==> src/rtl/key_pkg.sv <==
// Shared types and defaults for the push-button conditioner.
package key_pkg;

  localparam int N_KEYS_DEF = 3;

  typedef enum logic [1:0] {
    IDLE         = 2'd0,
    PRESS_WAIT   = 2'd1,
    HELD         = 2'd2,
    RELEASE_WAIT = 2'd3
  } key_state_e;

endpackage

==> src/rtl/key_channel.sv <==
// One key: 2-flop synchronizer, debounce FSM, and long-press timer.
module key_channel
  import key_pkg::*;
#(
  parameter int DEBOUNCE_CYCLES = 250000,
  parameter int LONG_CYCLES     = 50000000,
  parameter int ACTIVE_LOW      = 1
) (
  input  logic i_clk,
  input  logic i_rst_n,
  input  logic i_key,
  output logic o_level,
  output logic o_press,
  output logic o_release,
  output logic o_long
);

  localparam int DW = $clog2(DEBOUNCE_CYCLES + 1);
  localparam int LW = $clog2(LONG_CYCLES + 1);
  localparam logic [DW-1:0] DB_MAX  = DW'(DEBOUNCE_CYCLES);
  localparam logic [DW-1:0] DB_ONE  = DW'(1);
  localparam logic [LW-1:0] LG_MAX  = LW'(LONG_CYCLES);
  localparam logic          RAW_REL = (ACTIVE_LOW != 0);

  logic          r_sync1, r_sync2;
  logic          w_pressed;
  key_state_e    r_state, w_state_nx;
  logic [DW-1:0] r_db, w_db_nx, w_db_inc;
  logic [LW-1:0] r_lg, w_lg_nx, w_lg_inc;
  logic          r_level, r_press, r_release, r_long;
  logic          w_level_nx, w_press_nx, w_release_nx, w_long_nx;

  // Synchronizer idles at the released raw level so reset looks like "no key".
  always_ff @(posedge i_clk or negedge i_rst_n) begin
    if (!i_rst_n) begin
      r_sync1 <= RAW_REL;
      r_sync2 <= RAW_REL;
    end else begin
      r_sync1 <= i_key;
      r_sync2 <= r_sync1;
    end
  end

  assign w_pressed = r_sync2 ^ RAW_REL;
  assign w_db_inc  = (r_db == DB_MAX) ? r_db : r_db + DB_ONE;
  assign w_lg_inc  = r_lg + LW'(1);

  always_comb begin
    w_state_nx   = r_state;
    w_db_nx      = r_db;
    w_press_nx   = 1'b0;
    w_release_nx = 1'b0;
    case (r_state)
      IDLE: begin
        if (w_pressed) begin
          if (DB_ONE == DB_MAX) begin
            w_state_nx = HELD;
            w_press_nx = 1'b1;
            w_db_nx    = '0;
          end else begin
            w_state_nx = PRESS_WAIT;
            w_db_nx    = DB_ONE;
          end
        end
      end
      PRESS_WAIT: begin
        if (!w_pressed) begin
          w_state_nx = IDLE;
          w_db_nx    = '0;
        end else if (w_db_inc == DB_MAX) begin
          w_state_nx = HELD;
          w_press_nx = 1'b1;
          w_db_nx    = '0;
        end else begin
          w_db_nx = w_db_inc;
        end
      end
      HELD: begin
        if (!w_pressed) begin
          if (DB_ONE == DB_MAX) begin
            w_state_nx   = IDLE;
            w_release_nx = 1'b1;
            w_db_nx      = '0;
          end else begin
            w_state_nx = RELEASE_WAIT;
            w_db_nx    = DB_ONE;
          end
        end
      end
      RELEASE_WAIT: begin
        if (w_pressed) begin
          w_state_nx = HELD;
          w_db_nx    = '0;
        end else if (w_db_inc == DB_MAX) begin
          w_state_nx   = IDLE;
          w_release_nx = 1'b1;
          w_db_nx      = '0;
        end else begin
          w_db_nx = w_db_inc;
        end
      end
      default: begin
        w_state_nx = IDLE;
        w_db_nx    = '0;
      end
    endcase
  end

  // Long timer keeps running through a release glitch; it only restarts from IDLE/PRESS_WAIT.
  always_comb begin
    w_lg_nx   = '0;
    w_long_nx = 1'b0;
    if (r_state == HELD || r_state == RELEASE_WAIT) begin
      w_lg_nx = r_lg;
      if (r_lg != LG_MAX) begin
        w_lg_nx   = w_lg_inc;
        w_long_nx = (w_lg_inc == LG_MAX);
      end
    end
  end

  assign w_level_nx = (w_state_nx == HELD) || (w_state_nx == RELEASE_WAIT);

  always_ff @(posedge i_clk or negedge i_rst_n) begin
    if (!i_rst_n) begin
      r_state   <= IDLE;
      r_db      <= '0;
      r_lg      <= '0;
      r_level   <= 1'b0;
      r_press   <= 1'b0;
      r_release <= 1'b0;
      r_long    <= 1'b0;
    end else begin
      r_state   <= w_state_nx;
      r_db      <= w_db_nx;
      r_lg      <= w_lg_nx;
      r_level   <= w_level_nx;
      r_press   <= w_press_nx;
      r_release <= w_release_nx;
      r_long    <= w_long_nx;
    end
  end

  assign o_level   = r_level;
  assign o_press   = r_press;
  assign o_release = r_release;
  assign o_long    = r_long;

endmodule

==> src/rtl/key_conditioner.sv <==
// Debounced press/release/long-press detection for N_KEYS independent buttons.
module key_conditioner
  import key_pkg::*;
#(
  parameter int N_KEYS          = N_KEYS_DEF,
  parameter int DEBOUNCE_CYCLES = 250000,
  parameter int LONG_CYCLES     = 50000000,
  parameter int ACTIVE_LOW      = 1
) (
  input  logic              i_clk,
  input  logic              i_rst_n,
  input  logic [N_KEYS-1:0] i_key,
  output logic [N_KEYS-1:0] o_level,
  output logic [N_KEYS-1:0] o_press,
  output logic [N_KEYS-1:0] o_release,
  output logic [N_KEYS-1:0] o_long
);

  for (genvar g = 0; g < N_KEYS; g++) begin : g_ch
    key_channel #(
      .DEBOUNCE_CYCLES(DEBOUNCE_CYCLES),
      .LONG_CYCLES    (LONG_CYCLES),
      .ACTIVE_LOW     (ACTIVE_LOW)
    ) u_ch (
      .i_clk    (i_clk),
      .i_rst_n  (i_rst_n),
      .i_key    (i_key[g]),
      .o_level  (o_level[g]),
      .o_press  (o_press[g]),
      .o_release(o_release[g]),
      .o_long   (o_long[g])
    );
  end

endmodule

==> config.mk <==
export PLATFORM = ihp-sg13g2
export DESIGN_NAME = key_conditioner
export DESIGN_NICKNAME = d
export VERILOG_FILES = /design/src/rtl/key_pkg.sv /design/src/rtl/key_channel.sv /design/src/rtl/key_conditioner.sv
export SDC_FILE = /design/constraint.sdc
export NUM_CORES = 1
export LEC_CHECK = 0
export BUFFER_PORTS_ARGS = -buffer_cell sg13g2_buf_4
export CORE_UTILIZATION = 40
export DETAILED_ROUTE_END_ITERATION = 8
export GPL_ROUTABILITY_DRIVEN = 0
export HOLD_SLACK_MARGIN = 0.05
export PLACE_DENSITY_LB_ADDON = 0.05
export SLEW_MARGIN = 20
export SYNTH_ARGS = -nofsm -noshare
export SYNTH_HDL_FRONTEND = slang
export SYNTH_HIERARCHICAL = 1
export SYNTH_SLANG_ARGS = --single-unit
==> constraint.sdc <==
create_clock -name i_clk -period 1.6 [get_ports i_clk]
set_input_delay 0.08 -clock i_clk [delete_from_list [all_inputs] [get_ports i_clk]]
set_output_delay 0.08 -clock i_clk [all_outputs]
set_load 0.05 [all_outputs]
==> results.toml, run 1 <==
[worst_setup_path]
critPathRequiredTime_ns = 1.85
reg2reg_depth = 9
worst_setup_path_start_kind = "flip-flop"
cp_data_arrival_time_ns = 1.78
cp_max_fo = 8
critPathKind = "flip-flop to flip-flop"
critPathCaptureType = "flip-flop"

[timing]
setup_tns_ns = 0
fmax_mhz = 656
fin_crit_sh_pct = 95.3
setup_viol = 0
hold_viol_final = 0
period_minus_slack_ns = 1.52
slew_violations = 0
drv_fanout = 1
finClkSkew_ns = 0.00630
relSlewSlack_pct = 85.7
tightest_slew_ns = 0.359

[clock_network]
clockRootBuffer = "buf_8"
clock_latency_ns = 0.37
tritoncts = "done"
path_clk_slew_ns = 0.03
clk_path_buf_depth = 3
cts.sinks = 153
cts-htree-levels = 5
cts_buffers = 49

[global_route]
antenna_found_initial = 0
grt_pass1_wl_um = 40300
grt_usage_pct = 6.51
gr-total-overflow = 0
first_global_vias = 6628
grt_max_degree = 17

[die]
chipHeight_um = 225
row_count = 49
dieArea_um2 = 50700
die_width_um = 225
taps = 0
coreArea_um2 = 35100
start_util_pct = 41.2
ioPinCount = 17

[synth]
ys_types = 33
synth_nets = 877
synth_top_area_share_pct = 51.8
yosysSeqAreaShare_pct = 51.8
synth_comb_area_leader = "simple AND/OR/NAND/NOR gates"
synthMuxAreaShare_pct = 0.502
synth.area.top_cells = "dfrbpq_1, nor2_1, xor2_1"
synth_compound_area_share_pct = 8.56
synth-simple-area-share_pct = 27.0
yosys.area.top_type = "dfrbpq_1"
synth_area_per_cell_um2 = 16.6
syn_inst = 872
synth_xor_area_share_pct = 8.93
ys_warn_count = 6
ys_ff_latch = 153
syn_area_um2 = 14500

[drt]
first_pass_iters = 4
wl_metal3_um = 10200
vias_per_cell = 6.37
vias = 6526
wl_um = 24200
ant_nets = 0
drc = 0
wl_per_cell_um = 23.6
drt_iter0_drc = 297
drt-metal2-wl_um = 13600
metal4_length_um = 408

[min_path]
whs_path_depth = 0
min_path_type = "flip-flop to flip-flop"

[layout]
antenna_cells = 0
final_nets = 1025
fin_area_um2 = 16900
mostFrequentLayoutCell = "dfrbpq_1"
drive_gt1_share_pct = 10.0
fillerInstances = 2021
layout_common_cells = "dfrbpq_1, nor2_1, buf_1"
fin_util_pct = 48.2
reg_top3 = "g_ch.u_ch/r_lg x78, g_ch.u_ch/r_db x54"
largest_reg_flops = 78
areaGrowthSynthToFinish_pct = 17.1
largest_register = "g_ch.u_ch/r_lg"

[power_and_ir_drop]
fin_total_pwr_mw = 9.72
p_leak_nw = 1230
peakVddDrop_v = 0.0136
p_per_area_nw_per_um2 = 574

[status]
run_status = "complete, but fails checks"
violations = "max-fanout violations"

[placed_design]
placedInstanceArea_um2 = 15100
place_hpwl_um = 17300
io_buffers = 16

[job]
cap_violations = 0
## cell type report
cell class	count	area, um^2	area share (%)
clock buffer	49	1500	8.89
clock inverter	7	38.1	0.225
inverter	44	240	1.41
sequential	153	7510	44.4
multi-input combinational	647	6540	38.7
timing repair buffer	125	1090	6.43
## kinds of logic after synthesis
logic type      count (synthesis)
compound gates                126
xor+xnor                       89
buf+inv                        72
flops                         153
mux                             4
simple gates                  428
## worst max-delay path, cell delays in order (launching register included)
cell and delay (ns):
dfrbpq_2 0.21, nand4_1 0.18, nor3_2 0.17, mux2_1 0.14, nand4_1 0.14, o21ai_1 0.18
buf_4 0.16, buf_1 0.07, nor3_1 0.04, a21o_1 0.10
## cells in the mapped netlist
library cell    n
dfrbpq_1      153
nor2_1        120
nand2_1        81
o21ai_1        66
xor2_1         46
inv_1          44
xnor2_1        43
nand3_1        40
nand4_1        40
a21oi_1        32
nor3_1         31
a21o_1         22
and2_1         20
nor4_1         20
buf_1          19
and4_1         14
nor2b_1        12
and3_1         11
nand2b_1       11
buf_2           8
a22oi_1         5
nor4_2          5
or3_1           5
mux2_1          4
or2_1           4
nand3b_1        3
nor3_2          3
or4_1           3
or2_2           2
or4_2           2
a221oi_1        1
and4_2          1
buf_4           1
## timing repair
action | in CTS | in global routing
hold buffers | 4 | 0
setup endpoints to repair | 4 | 22
setup buffers | 0 | 16
gates resized for setup | 2 | 18
endpoints found under the hold margin | 6 | 0
pin swaps | 0 | 18
## final timing paths
path,slack (ns),startpoint,to
max,0.08,g_ch[2].u_ch/r_db[1],g_ch[2].u_ch/r_db[16]
min,0.19,g_ch[1].u_ch/r_sync1,g_ch[1].u_ch/r_sync2
max reg2reg,0.08,g_ch[2].u_ch/r_db[1],g_ch[2].u_ch/r_db[16]
min reg2reg,0.19,g_ch[1].u_ch/r_sync1,g_ch[1].u_ch/r_sync2
max in group asynchronous,0.74,i_rst_n,g_ch[2].u_ch/r_db[0]
min in group asynchronous,0.43,i_rst_n,g_ch[0].u_ch/r_db[7]
## routing by layer
metal   vias up  part of all wire [%]  track usage, %
Metal1     3435                     -               -
Metal2     2983                    56            16.8
Metal5        -                     0               0
Metal4        0                   1.7               0
Metal3      108                    42            9.99
## through the flow
step / setup slack [ns] / std cells / hold WS, ns
floorplan: 0.0864 / 872 / 0.131
global placement: 0.0751 / 949 / 0.184
detailed placement: -0.0383 / 949 / 0.184
CTS: 0.0239 / 1009 / 0.173
global route: -0.0198 / 1025 / 0.176
finish: 0.0752 / 1025 / 0.191
## report_power, final
group / switching, mW / total [mW] / internal [mW]
clock network: 1.32 / 4.29 / 2.97
logic: 0.130 / 0.193 / 0.0632
registers: 0.0252 / 5.24 / 5.21
total: 1.47 / 9.72 / 8.25
(Power assumes the default switching activity.)
==> run 2, diff against run 1 <==
--- a/config.mk
+++ b/config.mk
@@ -5,6 +5,7 @@
 export SDC_FILE = /design/constraint.sdc
 export NUM_CORES = 1
 export LEC_CHECK = 0
+export ABC_AREA = 1
 export BUFFER_PORTS_ARGS = -buffer_cell sg13g2_buf_4
 export CORE_UTILIZATION = 40
 export DETAILED_ROUTE_END_ITERATION = 8
==> results.toml, run 2 <==
[status]
run_status = "complete, but fails checks"
violations = "max-fanout violations, negative setup slack"

[global_route]
first_global_vias = 7468
grt_pass1_wl_um = 42900
grt_max_degree = 17
gr-total-overflow = 0
grt_usage_pct = 6.97
antenna_found_initial = 0

[layout]
layout_common_cells = "buf_1, nand2_1, dfrbpq_1"
largest_reg_flops = 78
fillerInstances = 2068
reg_top3 = "g_ch.u_ch/r_lg x78, g_ch.u_ch/r_db x54"
antenna_cells = 0
final_nets = 1289
largest_register = "g_ch.u_ch/r_lg"
mostFrequentLayoutCell = "buf_1"
multi_input_area_um2 = 6490
drive_gt1_share_pct = 18.8
regArea_um2 = 7520
fin_cells = 1290
areaGrowthSynthToFinish_pct = 28.9

[timing]
grt_setup_unrepaired = "true"
setup_viol = 28
drv_fanout = 1
finClkSkew_ns = 0.00732
slew_violations = 0
tightest_slew_ns = 0.261
period_minus_slack_ns = 1.74
relSlewSlack_pct = 89.6
hold_viol_final = 0
fin_ws_ns = -0.136
fin_crit_sh_pct = 108
fmax_mhz = 576
setup_tns_ns = -1.51

[drt]
ant_nets = 0
drt_iter0_drc = 268
first_pass_iters = 4
vias_per_cell = 5.47
drc = 0
vias = 7050
wl_per_cell_um = 20.2
wl_um = 26000

[power_and_ir_drop]
peakVddDrop_v = 0.0153
p_per_area_nw_per_um2 = 526
p_leak_nw = 1120
fin_total_pwr_mw = 9.73

[min_path]
min_path_type = "input pin to async pin"

[job]
cap_violations = 0

[die]
coreArea_um2 = 35000
chipHeight_um = 225
row_count = 49
dieArea_um2 = 50400
start_util_pct = 41.0
taps = 0
ioPinCount = 17
die_width_um = 225

[clock_network]
path_clk_slew_ns = 0.03
tritoncts = "done"
cts-htree-levels = 5
clk_path_buf_depth = 3
cts_buffers = 49
clockRootBuffer = "buf_8"
cts.sinks = 153
clock_latency_ns = 0.37

[placed_design]
place_hpwl_um = 18700
io_buffers = 16
placed_cells = 1159

[worst_setup_path]
reg2reg_depth = 15
cp_data_arrival_time_ns = 1.98
critPathLaunch = "g_ch[2].u_ch/r_db[1]"
cp_max_fo = 2
worstSetupEndpoint = "g_ch[2].u_ch/r_db[12]"
critPathKind = "flip-flop to flip-flop"
r2r-end = "g_ch[2].u_ch/r_db[12]"
reg2reg_from = "g_ch[2].u_ch/r_db[1]"
critPathRequiredTime_ns = 1.85
critPathCaptureType = "flip-flop"
worst_setup_path_start_kind = "flip-flop"
rrSetupSlack_ns = -0.14

[synth]
yosysMostFrequentCell = "nand2_1"
synth_nets = 973
ys.flop_type = "dfrbpq_1"
synth_area_per_cell_um2 = 14.8
syn_inst = 968
synth.area.top_cells = "dfrbpq_1, nand2_1, nor2_1"
ys_ff_latch = 153
yosys.area.top_type = "dfrbpq_1"
ys_warn_count = 6
syn_area_um2 = 14400
synthTopCellsByCount = "nand2_1, dfrbpq_1, inv_1, nor2_1, nor3_1"
yosysSeqAreaShare_pct = 52.2
ys_types = 27
synth_top_area_share_pct = 52.2
-- run 2: worst min-delay path by stage --
stage / start / end / slack [ns] / cells after the start
6_report: i_rst_n / g_ch[1].u_ch/r_db[2] / 0.09 / 2
5_1_grt: i_rst_n / g_ch[1].u_ch/r_db[2] / 0.08 / 2
4_1_cts: i_rst_n / g_ch[1].u_ch/r_db[2] / 0.08 / 2
3_5_place_dp: g_ch[2].u_ch/r_sync1 / g_ch[2].u_ch/r_sync2 / 0.19 / 0
3_3_place_gp: g_ch[2].u_ch/r_sync1 / g_ch[2].u_ch/r_sync2 / 0.19 / 0
2_1_floorplan: i_key[0] / g_ch[0].u_ch/r_sync1 / 0.13 / 1
-- run 2: report_power, final --
group	total, mW	internal (mW)	switching, mW
clock network	4.29	2.98	1.31
logic	0.209	0.0665	0.143
registers	5.23	5.22	0.0154
-- run 2: final cells by class --
cell class / instances / share of cell area, %
flip-flops and latches: 153 / 40.6
multi-input cells: 678 / 35.0
repair buffers: 275 / 12.1
clock buffers: 50 / 8.16
inverters: 127 / 3.83
clock inverters: 7 / 0.206
-- run 2: repair_timing --
item	CTS	global route
resized for setup	24	100
setup endpoints to repair	30	60
endpoints found under the hold margin	3	0
pin swaps	15	63
hold buffers	3	0
setup buffers	48	35
-- run 2: logic make-up (layout without fill, tap and decap cells) --
kind of cell,Yosys count,count (layout),synth area share [%]
AOI/OAI and AO/OA,64,64,4.14
xor gates and xnor gates,44,44,4.45
buffers and inverters,137,459,5.37
DFF,153,153,52.2
and+or+nand+nor,570,570,33.9
-- run 2: critical path: stages, from the launching register on --
cell and delay, ns:
dfrbpq_2 0.19, nand2_2 0.07, nor3_2 0.09, nand4_1 0.19, nor3_2 0.14, buf_1 0.10, nand4_1 0.15, buf_2 0.13
xnor2_1 0.11, buf_1 0.10, buf_1 0.07, buf_1 0.07, buf_1 0.07, buf_1 0.07, nand2_1 0.04, nand2_1 0.03
-- run 2: metrics by stage --
stage          hold WS, ns  area, um^2  setup WS (ns)  utilization (%)
5_1_grt             0.0842       18500         -0.267             52.9
4_1_cts             0.0800       17900        -0.0539             51.2
2_1_floorplan        0.131       14400        -0.0433                -
6_report            0.0864       18500         -0.136             52.9
3_5_place_dp         0.187       15900        -0.0992             45.3
3_3_place_gp         0.185       15900        -0.0758             45.3
-- run 2: per-layer routing --
metal | routed length, um | track usage (%)
Metal5 | 0 | 0
Metal4 | 343 | 0.139
Metal3 | 12300 | 12.1
Metal2 | 13400 | 16.0
==> run 3, diff against run 2 <==
--- a/config.mk
+++ b/config.mk
@@ -5,7 +5,6 @@
 export SDC_FILE = /design/constraint.sdc
 export NUM_CORES = 1
 export LEC_CHECK = 0
-export ABC_AREA = 1
 export BUFFER_PORTS_ARGS = -buffer_cell sg13g2_buf_4
 export CORE_UTILIZATION = 40
 export DETAILED_ROUTE_END_ITERATION = 8
==> constraint.sdc (replaced) <==
create_clock -name i_clk -period 1.6 [get_ports i_clk]
set_input_delay 0.32 -clock i_clk [delete_from_list [all_inputs] [get_ports i_clk]]
set_output_delay 0.32 -clock i_clk [all_outputs]
set_load 0.05 [all_outputs]
==> results.toml, run 3 (synthesis gave the netlist of run 1 again) <==
[die]
die_width_um = 225
start_util_pct = 41.2
ioPinCount = 17
row_count = 49
dieArea_um2 = 50700
coreArea_um2 = 35100
taps = 0
chipHeight_um = 225

[layout]
fin_util_pct = 47.9
regArea_um2 = 7510
final_nets = 1014
mostFrequentLayoutCell = "dfrbpq_1"
fin_area_um2 = 16800
largest_reg_flops = 78
multi_input_area_um2 = 6520
antenna_cells = 0
largest_register = "g_ch.u_ch/r_lg"
layout_common_cells = "dfrbpq_1, nor2_1, nand2_1, buf_1, o21ai_1"
fin_cells = 1014
reg_top3 = "g_ch.u_ch/r_lg x78, g_ch.u_ch/r_db x54"
fillerInstances = 2071
areaGrowthSynthToFinish_pct = 16.4
drive_gt1_share_pct = 10.5

[status]
run_status = "complete, but fails checks"
violations = "max-fanout violations, negative setup slack"

[min_path]
min-delay-start = "g_ch[2].u_ch/r_sync1"
min_to = "g_ch[2].u_ch/r_sync2"
min_path_type = "flip-flop to flip-flop"
whs_path_depth = 0

[clock_network]
clock_latency_ns = 0.37
cts_buffers = 49
clockRootBuffer = "buf_8"
cts.sinks = 153
clk_path_buf_depth = 3
path_clk_slew_ns = 0.03
cts-htree-levels = 5
tritoncts = "done"

[drt]
first_pass_iters = 4
drt_iter0_drc = 332
ant_nets = 0
wl_per_cell_um = 23.6
vias = 6456
vias_per_cell = 6.37
drt-metal2-wl_um = 13400
metal4_length_um = 377
drc = 0
wl_um = 23900
wl_metal3_um = 10200

[global_route]
grt_usage_pct = 6.28
grt_max_degree = 17
first_global_vias = 6479
grt_pass1_wl_um = 38700
gr-total-overflow = 0
antenna_found_initial = 0

[placed_design]
pre_cts_slack_ns = -0.00603
place_hpwl_um = 16900
io_buffers = 16
placed_cells = 938
placedInstanceArea_um2 = 15100

[power_and_ir_drop]
p_per_area_nw_per_um2 = 577
peakVddDrop_v = 0.00958
fin_total_pwr_mw = 9.71
p_leak_nw = 1220

[timing]
finClkSkew_ns = 0.00518
drv_fanout = 1
fin_ws_ns = -0.0351
fin_crit_sh_pct = 102
relSlewSlack_pct = 84.5
fin_hold_ws_ns = 0.187
period_minus_slack_ns = 1.64
slew_violations = 0
hold_viol_final = 0
tightest_slew_ns = 0.389
setup_tns_ns = -0.134
setup_viol = 5
fmax_mhz = 612

[worst_setup_path]
reg2reg_from = "g_ch[2].u_ch/r_db[14]"
rrSetupSlack_ns = -0.04
critPathCaptureType = "flip-flop"
cp_max_fo = 8
worst_setup_path_start_kind = "flip-flop"
r2r-end = "g_ch[2].u_ch/r_db[14]"
critPathKind = "flip-flop to flip-flop"
critPathRequiredTime_ns = 1.84
reg2reg_depth = 9
cp_data_arrival_time_ns = 1.88

[job]
cap_violations = 0
[run 3: final cells by class]
| class | count | area share, % |
|---|---|---|
| Sequential cell | 153 | 44.7 |
| Multi-Input combinational cell | 647 | 38.7 |
| Clock buffer | 49 | 8.94 |
| Timing Repair Buffer | 114 | 6.03 |
| Inverter | 44 | 1.42 |
| Clock inverter | 7 | 0.226 |
[run 3: critical path: stages, from the launching register on]
cell and delay, ns:
dfrbpq_1 0.20, nand4_1 0.17, nor4_2 0.26, nand4_1 0.22, a21o_1 0.17, o21ai_1 0.13
buf_4 0.16, buf_2 0.09, a21o_1 0.07, o21ai_1 0.05
[run 3: where the power goes]
group / total (mW) / internal, mW / switching (mW)
combinational: 0.191 / 0.0625 / 0.128
clock: 4.28 / 2.97 / 1.30
sequential: 5.24 / 5.21 / 0.0249
total: 9.71 / 8.25 / 1.46
[run 3: timing repair]
item / in CTS / in global routing
hold buffers: 3 / 0
setup buffers: 1 / 16
endpoints found under the setup margin: 1 / 17
hold endpoints to repair: 3 / 0
resized for setup: 0 / 16
pin swaps: 1 / 14
[run 3: worst max path at each step]
stage	start	to	slack [ns]
6_report	g_ch[2].u_ch/r_db[14]	g_ch[2].u_ch/r_db[14]	-0.04
5_1_grt	g_ch[2].u_ch/r_db[14]	g_ch[2].u_ch/r_db[16]	-0.14
4_1_cts	g_ch[2].u_ch/r_db[15]	g_ch[2].u_ch/r_db[16]	0.01
3_5_place_dp	g_ch[2].u_ch/r_lg[2]	g_ch[2].u_ch/o_long	-0.006
3_3_place_gp	g_ch[2].u_ch/r_db[15]	g_ch[2].u_ch/r_db[14]	0.08
2_1_floorplan	g_ch[2].u_ch/r_lg[0]	g_ch[2].u_ch/o_long	0.09
[run 3: per-layer routing]
layer,vias to the layer above,share of wire (%),global-route usage [%]
Metal1,3409,-,-
Metal4,0,1.6,0.0432
Metal2,2953,56,16.1
Metal5,-,0,0
Metal3,94,42,9.71
